--- src/rtl/keypad_entry_ctrl.sv ---
// rtl/keypad_entry_ctrl.sv - multi-digit BCD entry sequencer for the 4x4 keypad reader
module keypad_entry_ctrl #(
  parameter int          NUM_DIGITS     = 4,
  parameter int          CNT_W          = 3,
  parameter int          TIMEOUT_CYCLES = 500_000_000,
  parameter int          TIMEOUT_WIDTH  = 29,
  parameter logic [3:0]  KEY_ENTER      = 4'hF,
  parameter logic [3:0]  KEY_CLEAR      = 4'hE,
  parameter logic [3:0]  KEY_BACK       = 4'hD
) (
  input  logic                    clk,
  input  logic                    rst,
  input  logic                    key_flag,
  input  logic [3:0]              key_value,
  input  logic                    out_ready,
  output logic                    out_valid,
  output logic [4*NUM_DIGITS-1:0] out_bcd,
  output logic [CNT_W-1:0]        out_count,
  output logic [4*NUM_DIGITS-1:0] entry_bcd,
  output logic [CNT_W-1:0]        entry_count,
  output logic                    err_pulse,
  output logic                    timeout_pulse
);

  localparam int BW = 4 * NUM_DIGITS;
  localparam logic [TIMEOUT_WIDTH-1:0] TO_LAST = TIMEOUT_WIDTH'(TIMEOUT_CYCLES - 1);
  localparam logic [CNT_W-1:0] CNT_MAX = CNT_W'(NUM_DIGITS);
  localparam logic [CNT_W-1:0] CNT_ONE = CNT_W'(1);

  typedef enum logic [1:0] {
    S_IDLE,
    S_ENTRY,
    S_PRESENT
  } state_t;

  state_t                   state_q, state_d;
  logic [BW-1:0]            entry_bcd_d, out_bcd_d;
  logic [CNT_W-1:0]         entry_count_d, out_count_d;
  logic                     out_valid_d, err_d, to_d;
  logic [TIMEOUT_WIDTH-1:0] to_cnt_q, to_cnt_d;
  logic                     is_digit;

  assign is_digit = (key_value <= 4'd9);

  // Next-state and next-output decode; every output comes straight from a register.
  always_comb begin
    state_d       = state_q;
    entry_bcd_d   = entry_bcd;
    entry_count_d = entry_count;
    out_bcd_d     = out_bcd;
    out_count_d   = out_count;
    out_valid_d   = out_valid;
    err_d         = 1'b0;
    to_d          = 1'b0;
    to_cnt_d      = '0;

    case (state_q)
      S_IDLE: begin
        if (key_flag) begin
          if (is_digit) begin
            entry_bcd_d   = {{(BW-4){1'b0}}, key_value};
            entry_count_d = CNT_ONE;
            state_d       = S_ENTRY;
          end else if (key_value != KEY_CLEAR) begin
            err_d = 1'b1;
          end
        end
      end

      S_ENTRY: begin
        if (key_flag) begin
          // Any key, accepted or rejected, restarts the inactivity window.
          if (is_digit) begin
            if (entry_count < CNT_MAX) begin
              entry_bcd_d   = {entry_bcd[BW-5:0], key_value};
              entry_count_d = entry_count + CNT_ONE;
            end else begin
              err_d = 1'b1;
            end
          end else if (key_value == KEY_BACK) begin
            entry_bcd_d   = entry_bcd >> 4;
            entry_count_d = entry_count - CNT_ONE;
            if (entry_count == CNT_ONE) begin
              state_d = S_IDLE;
            end
          end else if (key_value == KEY_CLEAR) begin
            entry_bcd_d   = '0;
            entry_count_d = '0;
            state_d       = S_IDLE;
          end else if (key_value == KEY_ENTER) begin
            out_bcd_d   = entry_bcd;
            out_count_d = entry_count;
            out_valid_d = 1'b1;
            state_d     = S_PRESENT;
          end else begin
            err_d = 1'b1;
          end
        end else if (to_cnt_q == TO_LAST) begin
          entry_bcd_d   = '0;
          entry_count_d = '0;
          to_d          = 1'b1;
          state_d       = S_IDLE;
        end else begin
          to_cnt_d = to_cnt_q + 1'b1;
        end
      end

      S_PRESENT: begin
        // Operand is frozen until consumed; keys are refused, not queued.
        if (key_flag) begin
          err_d = 1'b1;
        end
        if (out_valid && out_ready) begin
          out_valid_d   = 1'b0;
          entry_bcd_d   = '0;
          entry_count_d = '0;
          state_d       = S_IDLE;
        end
      end

      default: begin
        state_d       = S_IDLE;
        entry_bcd_d   = '0;
        entry_count_d = '0;
        out_valid_d   = 1'b0;
      end
    endcase
  end

  // State, timeout counter and output registers with synchronous reset.
  always_ff @(posedge clk) begin
    if (rst) begin
      state_q       <= S_IDLE;
      to_cnt_q      <= '0;
      entry_bcd     <= '0;
      entry_count   <= '0;
      out_bcd       <= '0;
      out_count     <= '0;
      out_valid     <= 1'b0;
      err_pulse     <= 1'b0;
      timeout_pulse <= 1'b0;
    end else begin
      state_q       <= state_d;
      to_cnt_q      <= to_cnt_d;
      entry_bcd     <= entry_bcd_d;
      entry_count   <= entry_count_d;
      out_bcd       <= out_bcd_d;
      out_count     <= out_count_d;
      out_valid     <= out_valid_d;
      err_pulse     <= err_d;
      timeout_pulse <= to_d;
    end
  end

endmodule

--- config.mk ---
export PLATFORM = ihp-sg13g2
export DESIGN_NAME = keypad_entry_ctrl
export DESIGN_NICKNAME = d
export VERILOG_FILES = /design/src/rtl/keypad_entry_ctrl.sv
export SDC_FILE = /design/constraint.sdc
export NUM_CORES = 1
export LEC_CHECK = 0
export ABC_AREA = 1
export BUFFER_PORTS_ARGS = -buffer_cell sg13g2_buf_1
export CAP_MARGIN = 10
export CORE_MARGIN = 35
export CORE_UTILIZATION = 35
export DETAILED_ROUTE_END_ITERATION = 7
export PLACE_DENSITY_LB_ADDON = 0.08
export SYNTH_ARGS = -nofsm -noshare
export SYNTH_HDL_FRONTEND = slang
export SYNTH_SLANG_ARGS = --single-unit
--- constraint.sdc ---
create_clock -name clk -period 2.6 [get_ports clk]
set_input_delay 0.26 -clock clk [delete_from_list [all_inputs] [get_ports clk]]
set_output_delay 0.26 -clock clk [all_outputs]
set_load 0.005 [all_outputs]
### Word level (Yosys, flattened, before mapping)

Cells that the tools add are included.

| storage, ports and cells | value |
|---|---|
| flip-flop bits (word level) | 72 |
| bits of input ports | 8 |
| output and inout port bits | 41 |

| operators by class | value |
|---|---|
| reductions and logical operators | 8 |
| mux-type cells | 50 |
| eq/ne operators | 22 |
| magnitude comparators | 2 |
| add/subtract/negate cells | 3 |
| bitwise logic cells | 5 |

Operators with widths:

| operator | count |
|---|---|
| 2-to-1 mux 16 bit | 9 |
| case mux 16 bit (3 select lines) | 1 |
| adder 29 x 1 -> 29 bit, second input constant | 1 |
| == test 29 bit, second input constant | 1 |
| 2-to-1 mux 3 bit | 9 |
| 2-to-1 mux 2 bit | 10 |
| 2-to-1 mux 1 bit | 17 |
| != test 2 bit, second input constant | 8 |
| AND reduction 7 bit | 2 |
| == test 4 bit, second input constant | 3 |
| != test 4 bit, second input constant | 3 |
| AND reduction 6 bit | 2 |
| != test 5 bit, second input constant | 2 |
| case mux 3 bit (3 select lines) | 1 |
| != test 3 bit, second input constant | 2 |
| case mux 1 bit (3 select lines) | 2 |
| case mux 2 bit (3 select lines) | 1 |
| inverter 1 bit | 5 |
| <= comparator 4 bit, second input constant | 1 |
| OR reduction 4 bit | 1 |
| adder 3 x 1 -> 3 bit, second input constant | 1 |
| == test 3 x 1 -> 1 bit, second input constant | 1 |
| less-than comparator 3 bit, second input constant | 1 |
| OR reduction 3 bit | 1 |
| other kinds (5) | 5 |

### Depth between registers and ports, before layout

Gate-level depths: netlist of the first run.

| depth | value |
|---|---|
| depth after elaboration | 7 |
| gate-level depth with buffers | 14 |
| gate-level depth less buffers | 14 |

### Worst setup path after synthesis of the first run

No wires, ideal clock.

| path | value |
|---|---|
| path kind | flip-flop to flip-flop |
| from | reg to_cnt_q[2] |
| to | reg to_cnt_q[27] |
| data arrival time | 1.850 ns |
| library setup time | 0.119 ns |
| clock period less this slack | 1.969 ns |
| cell stages (with the launch flop) | 14 |
| slack | 0.631 ns |
| cell sequence | dfrbpq_1 > inv_8 > nor3_2 > nand4_1 > nor3_2 > nand4_1 > nor3_2 > nand4_1 > nor3_2 > nand3_1 > nor3_2 > and2_1 > nor2_1 > nor2_2 |

| between the ends | value |
|---|---|
| word-level cells in the longest chain between the ends | 2 |
| elaborated cells between the ends (all ways) | 3 |
| those cells by class | add/sub: 1; eq/ne: 1; reduce/logical: 1 |

Ends and longest elaborated chain:

| item | RTL line | source |
|---|---|---|
| start, declared | 40 | `logic [TIMEOUT_WIDTH-1:0] to_cnt_q, to_cnt_d;` |
| start signal, assigned | 144 | `to_cnt_q <= to_cnt_d;` |
| branches (longest 2 deep; another with adder 29 x 1 -> 29 bit) | n/a |  |

Several ways; the timed one is not identified.
A chain may end at the register's enable or synchronous reset.

### Final worst setup path of the first run

| path | value |
|---|---|
| from | reg to_cnt_q[2] |
| to | reg to_cnt_q[28] |

The elaborated chain is that of the path after synthesis.

==> results.toml, run 1 <==
[floorplan]
initial_core_util = 0.363
core_um2 = 17100
die_w_um = 203
nWellTaps = 0
ios = 49
die_h_um = 203
num_rows = 34
die-area_um2 = 41300

[power_and_ir_drop]
p_int_uw = 2040
p_per_area_nw_per_um2 = 326
leakagePower_uw = 0.615
power_frac_comb = 0.047
pwr-share-seq = 0.635
clkPwrFrac = 0.318
vdd_drop_max_v = 0.00295
switching_share = 0.169
switchingPower_uw = 417

[grt]
grt_overflow = 0
grt_pass1_wl_mm = 18.6
grt_max_degree = 17
track_usage = 0.0393
antenna_found_initial = 0
grt_pass1_vias = 2964

[logic_synthesis]
synth.distinct_cells = 24
syn_inst = 398
ys_seq_area_frac = 0.569
yosys.cell_count.top_type = "dfrbpq_1"
synth.largest_area_cell = "dfrbpq_1"
synth_top_flop_cell = "dfrbpq_1"
syn-cell-area_um2 = 6200
synth_top_area_share = 0.569
synth_seq_cells = 72
synth_common_cells = "72 x dfrbpq_1, 64 x inv_1, 46 x a21oi_1, 44 x nor2_1, 40 x o21ai_1"
synth_area_leaders = "dfrbpq_1 57%, a21oi_1 6.7%, o21ai_1 5.9%, inv_1 5.6%, nor2_1 5.1%"
synth.avg_cell_area_um2 = 15.6
yosys_warnings = 1

[job]
cap_violations = 0

[place]
dp_hpwl_mm = 9.45
numPortBuffers = 48
dp.cells = 525
globalplace.congestion = 0.503

[timing]
fin_crit_sh = 0.876
holdWs_ns = 0.131
drv_fanout = 1
skew_ns = 0.00335
finalHoldViolations = 0
min_period_ns = 2.28
setup_viol = 0
max_slew_margin = 0.860
drv_slew = 0
fmax_mhz = 439
finalSetupTns_ns = 0
max_slew.worst_pin.slew_ns = 0.352
rsz0062_at_grt = "false"

[status]
status = "complete, but fails checks"
violations = "max-fanout violations"

[worst_setup_path]
start_kind = "register"
r2r_setup_slack_ns = 0.32
cp_max_fo = 5
crit_slowest_cell = "nand4_1"
cp_data_arrival_time_ns = 2.48
worst_path_most_repeated_cell = "nor3_2"
path_class = "register to register"
cp.required_ns = 2.81
setup.worst_path.end_class = "register"
path_cells = "inv_8, nor3_2, nand4_1, nor3_2, nand4_1, nor3_2, nand4_1, nor3_2, nand3_1, nor3_2, nand2_2, nand2_1, nor2b_1"
cpPeakStageDelay_ns = 0.28

[clocking]
cts_setup_buffers = 0
cts_buffers = 17
cts_tree = "built"
clock_latency_ns = 0.33
cts.repair.resized = 0
cts_hold_buffers = 0
cts_buffer_depth = 2
cts.clk_slew.worst_paths_ns = 0.03
cts_root_buf = "buf_4"
cts-htree-levels = 4
cts_sinks = 72

[drt]
drt_first_pass_iters = 4
dr.first_iter.drc_count = 107
drc = 0
viasPerCell = 5.22
vias = 2872
drt_wl_total_mm = 11.8
routedWlPerCell_um = 21.5
postRouteAntennaNets = 0

[final_layout]
syn2layout_area_growth_pct = 21.9
seq_area_um2 = 3530
nets = 552
fill_cells = 1085
drive_gt1_frac = 0.0473
fin_cells = 550
multi_input_area_um2 = 2190
diodes = 0

[min_path]
hold_path_class = "primary input to register"
==> metal layers <==
metal	global-route usage	wire (µm)	vias to the layer above
Metal5	0	0	-
Metal2	0.0865	5980	1234
Metal1	-	-	1605
Metal3	0.0717	5710	33
Metal4	0	152	0
==> critical path: cells and delay by family, from the launching register on <==
kind	cells	cell delay (ns)
simple gates	12	1.86
flops	1	0.24
buf+inv	1	0.04
==> power by group through the flow <==
stage | Clock (µW) | Combinational (µW) | Sequential, µW
after floorplan | 0 | 73.5 | 1570
after global placement | 0 | 115 | 1580
after detailed placement | 0 | 116 | 1580
after CTS | 802 | 117 | 1560
after global routing | 843 | 134 | 1570
final | 784 | 116 | 1560
==> stage by stage <==
stage | instance area [µm²] | setup slack [ns] | util | total power [µW]
2_1_floorplan | 6720 | 0.631 | - | 1640
3_3_place_gp | 7120 | 0.388 | 0.417 | 1690
3_5_place_dp | 7120 | 0.331 | 0.417 | 1690
4_1_cts | 7560 | 0.329 | 0.442 | 2480
5_1_grt | 7560 | 0.132 | 0.442 | 2540
6_report | 7560 | 0.322 | 0.442 | 2460
==> layout by cell type (no fill, tap or decap), drive strengths merged, types with 2 or more instances in the layout <==
cell / count
nand4: 5
tiehi: 72
nor2b: 6
nor2: 45
nand2: 36
inv: 73
and2: 2
a21oi: 46
a22oi: 15
nand3: 9
nor3: 30
buf: 88
o21ai: 40
dfrbpq: 72
nor4: 5
xnor2: 2
==> sequential cells by signal (all words and copies together) (netlist names) <==
signal	count
entry_bcd	16
entry_count	3
err_pulse	1
out_bcd	16
out_count	3
out_valid	1
state_q	2
timeout_pulse	1
to_cnt_q	29
==> area by class of cell <==
cell class	instances	area share
sequential	72	0.467
inverter	65	0.0485
tie	72	0.0691
clock buffer	17	0.0518
clock inverter	8	0.00576
multi-input combinational	245	0.290
timing repair buffer	71	0.0682
==> kinds of logic (layout without fill, tap and decap cells) <==
logic type,count (synthesis),after routing,share of synthesized area
AO/OA/AOI/OAI,103,103,0.156
AND/OR/NAND/NOR,140,140,0.192
flip-flops,72,72,0.569
XOR/XNOR,2,2,0.00468
other,1,72,0.00117
buffers and inverters,80,161,0.0767
==> final timing paths <==
| check | start | endpoint | depth (start not counted) |
|---|---|---|---|
| max | to_cnt_q[2] | to_cnt_q[28] | 13 |
| min | key_flag | err_pulse | 3 |
| max reg2reg | to_cnt_q[2] | to_cnt_q[28] | 13 |
| min reg2reg | out_bcd[4] | out_bcd[4] | 2 |
No activity file was read; power rests on OpenSTA's default activity.
==> inputs of run 2 (changes only) <==
==> constraint.sdc (replaced) <==
create_clock -name clk -period 2.1 [get_ports clk]
set_input_delay 0.21 -clock clk [delete_from_list [all_inputs] [get_ports clk]]
set_output_delay 0.21 -clock clk [all_outputs]
set_load 0.005 [all_outputs]
==> run 2 against run 1 <==
The flow still finishes with violations (max-fanout violations). First-iteration DRC count up 12%. Cell count up 2.5%. Clock power up 25%. Combinational power up 26%. Global-route usage up 0.18 points. Non-clock buffer count up 14. Register-to-register slack worse by 0.13 ns. Routed wire length up 3.9%. Worst setup slack worse by 0.13 ns. Die area unchanged. Count of clock-buffer cells in the layout unchanged. Critical path type unchanged. Critical endpoint is now to_cnt_q[27].
==> results.toml, run 2 (synthesis gave the netlist of run 1 again) <==
[status]
status = "complete, but fails checks"
violations = "max-fanout violations"

[grt]
grt_overflow = 0
track_usage = 0.0411
grt_pass1_vias = 2991
grt_max_degree = 17
antenna_found_initial = 0
grt_pass1_wl_mm = 19.4

[floorplan]
nWellTaps = 0
num_rows = 34
core_um2 = 17100
ios = 49
initial_core_util = 0.363
die_w_um = 203
die_h_um = 203
die-area_um2 = 41300

[timing]
drv_fanout = 1
holdWs_ns = 0.0899
fin_crit_sh = 0.907
fmax_mhz = 525
drv_slew = 0
finalHoldViolations = 0
min_period_ns = 1.91
max_slew_margin = 0.854
setup_viol = 0
max_slew.worst_pin.slew_ns = 0.367
skew_ns = 0.00402

[place]
numPortBuffers = 48
dp_hpwl_mm = 9.68
globalplace.congestion = 0.504

[final_layout]
fill_cells = 1083
largest_registers = "to_cnt_q: 29 flops, entry_bcd: 16 flops, out_bcd: 16 flops"
syn2layout_area_growth_pct = 24.0
diodes = 0
nets = 566
layout_common_cells = "80 x buf_1, 72 x inv_1, 72 x tiehi"
seq_area_um2 = 3530
largest_register_ffs = 29
drive_gt1_frac = 0.0603
regMostFlops = "to_cnt_q"
final_common_cell = "buf_1"
final_util = 0.450
multi_input_area_um2 = 2200

[min_path]
hold_path_class = "primary input to register"
hold_depth = 3
hp-start = "key_flag"
whs_endpoint = "err_pulse"

[power_and_ir_drop]
vdd_drop_max_v = 0.00294
p_per_area_nw_per_um2 = 398
leakagePower_uw = 0.606

[worst_setup_path]
cp-startpoint = "to_cnt_q[0]"
r2r_setup_slack_ns = 0.19
cp.required_ns = 2.31
reg2reg_to = "to_cnt_q[27]"
start_kind = "register"
setup.worst_path.end_class = "register"
path_cells = "nand2_2, nor3_2, nand4_1, nor3_2, nand4_1, nor3_2, nand4_1, nor3_2, nand3_1, nor3_2, and2_1, nor2_1, nor2_2"
worst_path_most_repeated_cell = "nor3_2"
cp_max_fo = 5
path_class = "register to register"
cp_data_arrival_time_ns = 2.12
cpPeakStageDelay_ns = 0.19
crit_slowest_cell = "dfrbpq_2"
rr_worst_depth = 13
reg2reg_from = "to_cnt_q[0]"

[drt]
drt_first_pass_iters = 4
viasPerCell = 5.15
drc = 0
vias = 2905
dr.first_iter.drc_count = 120
postRouteAntennaNets = 0
drt_wl_total_mm = 12.3
routedWlPerCell_um = 21.8

[clocking]
cts.clk_slew.worst_paths_ns = 0.03
cts_buffers = 17
cts_buffer_depth = 2
cts_tree = "built"
cts_sinks = 72
clock_latency_ns = 0.33
cts_root_buf = "buf_4"
cts-htree-levels = 4

[job]
cap_violations = 0
[run 2: cell count changes in the layout (fill, tap and decap cells not counted), sizes merged]
| cell | change |
|---|---|
| buf | +13 |
| dlygate4sd3 | +1 |
[run 2: worst max-delay path by stage]
stage | endpoint | slack, ns
4_1_cts | to_cnt_q[27] | 0.09
5_1_grt | to_cnt_q[27] | -0.002
6_report | to_cnt_q[27] | 0.19
3_3_place_gp | to_cnt_q[27] | 0.16
3_5_place_dp | to_cnt_q[27] | 0.11
2_1_floorplan | to_cnt_q[27] | 0.13
[run 2: critical path: cells and delay by family, from the launching register on]
kind | cells | cell delay (ns)
AND/OR/NAND/NOR | 13 | 1.59
flip-flops | 1 | 0.19
[run 2: cell type report]
type,instances,share of cell area
sequential,72,0.459
inverter,65,0.0477
clock buffer,17,0.0510
multi-input combinational,245,0.285
tie,72,0.0679
timing repair buffer,85,0.0830
clock inverter,8,0.00566
[run 2: metal layers]
metal,global-route usage,routed length (µm),up-vias
Metal5,0,0,-
Metal4,0,74,0
Metal3,0.0724,5840,18
Metal2,0.0938,6390,1256
Metal1,-,-,1631
[run 2: report_power, final]
group	internal, µW	switching (µW)
registers	1900	33.8
clock network	585	391
logic	48.3	98.0
total	2530	523
[run 2: stage by stage]
step           total power, µW  TNS [ns]  std cells  setup WS, ns  instance area (µm²)
3_5_place_dp              2100         0        532         0.109                 7190
4_1_cts                   3090         0        558        0.0919                 7640
5_1_grt                   3170  -0.00239        564      -0.00239                 7690
6_report                  3060         0        564         0.194                 7690
3_3_place_gp              2100         0        532         0.155                 7190
2_1_floorplan             2030         0        469         0.131                 6720
[run 2: timing repair]
action | 4_1_cts | 5_1_grt
setup endpoints to repair | 0 | 5
hold buffers | 1 | 0
hold endpoints to repair | 1 | 0
gates resized for setup | 0 | 4
setup buffers | 0 | 6
==> inputs of run 3 (changes only) <==
--- a/config.mk
+++ b/config.mk
@@ -8,8 +8,9 @@
 export ABC_AREA = 1
 export BUFFER_PORTS_ARGS = -buffer_cell sg13g2_buf_1
 export CAP_MARGIN = 10
+export CORE_ASPECT_RATIO = 1.5
 export CORE_MARGIN = 35
-export CORE_UTILIZATION = 35
+export CORE_UTILIZATION = 43
 export DETAILED_ROUTE_END_ITERATION = 7
 export PLACE_DENSITY_LB_ADDON = 0.08
 export SYNTH_ARGS = -nofsm -noshare
==> run 3 against run 2 <==
The run still ends with max-fanout violations unresolved. Sequential cell count unchanged. Critical path depth unchanged. Combinational power increased by 3%. Hold slack better by 0.030 ns.
==> results.toml, run 3 (synthesis gave the netlist of run 1 again) <==
[status]
status = "complete, but fails checks"
violations = "max-fanout violations"

[grt]
grt_max_degree = 17
track_usage = 0.0459
grt_pass1_vias = 2860
grt_pass1_wl_mm = 18.7
grt_overflow = 0
antenna_found_initial = 0

[timing]
worst_slack_ns = 0.199
skew_ns = 0.0103
min_period_ns = 1.90
max_slew_margin = 0.882
max_slew.worst_pin.slew_ns = 0.295
fmax_mhz = 526
holdWs_ns = 0.119
fin_crit_sh = 0.905
drv_slew = 0
finalHoldViolations = 0
setup_viol = 0
drv_fanout = 1

[floorplan]
ios = 49
num_rows = 38
nWellTaps = 0
core_um2 = 14100
die_w_um = 168
initial_core_util = 0.441
die_h_um = 217
die-area_um2 = 36500

[power_and_ir_drop]
fin_total_pwr_uw = 3700
clkPwrFrac = 0.435
switching_share = 0.161
leakagePower_uw = 0.414
vdd_drop_max_v = 0.00514
p_int_uw = 3100
pwr-share-seq = 0.524
p_per_area_nw_per_um2 = 461
power_frac_comb = 0.040
switchingPower_uw = 596

[final_layout]
diodes = 0
syn2layout_area_growth_pct = 29.4
final_util = 0.571
regMostFlops = "to_cnt_q"
largest_registers = "to_cnt_q: 29 flops, entry_bcd: 16 flops, out_bcd: 16 flops"
multi_input_area_um2 = 2190
drive_gt1_frac = 0.0568
final_common_cell = "buf_1"
layout_common_cells = "80 x buf_1, 72 x inv_1, 72 x tiehi"
largest_register_ffs = 29
fill_cells = 784
nets = 565
seq_area_um2 = 3530

[clocking]
cts_sinks = 72
clock_latency_ns = 0.30
cts.clk_slew.worst_paths_ns = 0.03
cts_hold_buffers = 0
cts_buffers = 17
cts_root_buf = "buf_8"
cts_tree = "built"
cts-htree-levels = 4
cts_buffer_depth = 2

[worst_setup_path]
cp.required_ns = 2.28
cp_max_fo = 5
start_kind = "register"
setup.worst_path.end_class = "register"
path_class = "register to register"
cp_data_arrival_time_ns = 2.08

[drt]
drt_wl_total_mm = 12.1
drt_first_pass_iters = 4
dr.first_iter.drc_count = 193
drc = 0
vias = 2940
viasPerCell = 5.22
routedWlPerCell_um = 21.6
postRouteAntennaNets = 0

[place]
dp_hpwl_mm = 9.71
numPortBuffers = 48
globalplace.congestion = 0.487
preCtsSetupSlack_ns = 0.0950

[min_path]
hold_path_class = "primary input to register"

[job]
cap_violations = 0
run 3: cell count changes in the layout (fill, tap and decap cells not counted):
cell / delta
nor2b_2: -1
dfrbpq_1: +1
buf_8: -15
dfrbpq_2: -1
dlygate4sd3_1: -1
buf_4: -1
nor2b_1: +1
buf_16: +16
run 3: metal layers:
| metal | GRT usage | vias up | routed length [µm] |
|---|---|---|---|
| Metal4 | 0.00119 | 2 | 396 |
| Metal2 | 0.122 | 1241 | 6950 |
| Metal3 | 0.0658 | 62 | 4790 |
| Metal5 | 0 | - | 2 |
| Metal1 | - | 1635 | - |
run 3: final timing paths:
kind,startpoint,endpoint,slack [ns],cells after the start
worst min register to register,to_cnt_q[0],to_cnt_q[0],0.26,1
worst min-delay path,key_flag,timeout_pulse,0.12,2
worst max register to register,to_cnt_q[1],to_cnt_q[27],0.20,13
worst max-delay path,to_cnt_q[1],to_cnt_q[27],0.20,13
run 3: stage by stage:
step	TNS [ns]	cell area [µm²]	std cells
3_3_place_gp	0	7180	531
5_1_grt	-0.0629	8030	563
3_5_place_dp	0	7180	531
6_report	0	8030	563
4_1_cts	0	7970	556
2_1_floorplan	0	6720	469
run 3: final cells by class:
cell class | count | area share
clock buffer | 17 | 0.0934
inverter | 65 | 0.0457
multi-input combinational | 245 | 0.273
timing repair buffer | 84 | 0.0775
clock inverter | 8 | 0.00542
tie | 72 | 0.0651
sequential | 72 | 0.440
run 3: what timing repair did:
| action | 4_1_cts | 5_1_grt |
|---|---|---|
| gates resized for setup | 0 | 2 |
| setup endpoints to repair | 0 | 6 |
| setup buffers | 0 | 7 |
run 3: worst max-delay path, stage by stage (launching register included):
cell,delay [ns]
dfrbpq_1,0.19
nand2_2,0.07
nor3_2,0.12
nand4_1,0.17
nor3_2,0.14
nand4_1,0.19
nor3_2,0.13
nand4_1,0.17
nor3_2,0.11
nand3_1,0.13
nor3_2,0.17
and2_1,0.14
nor2_1,0.04
nor2_2,0.04
run 3: power groups by stage:
stage	Sequential [µW]	Clock, µW	Combinational (µW)
final	1940	1610	150
after floorplan	1940	0	91.0
after detailed placement	1950	0	148
after CTS	1940	1640	149
after global routing	1940	1700	172
after global placement	1960	0	146
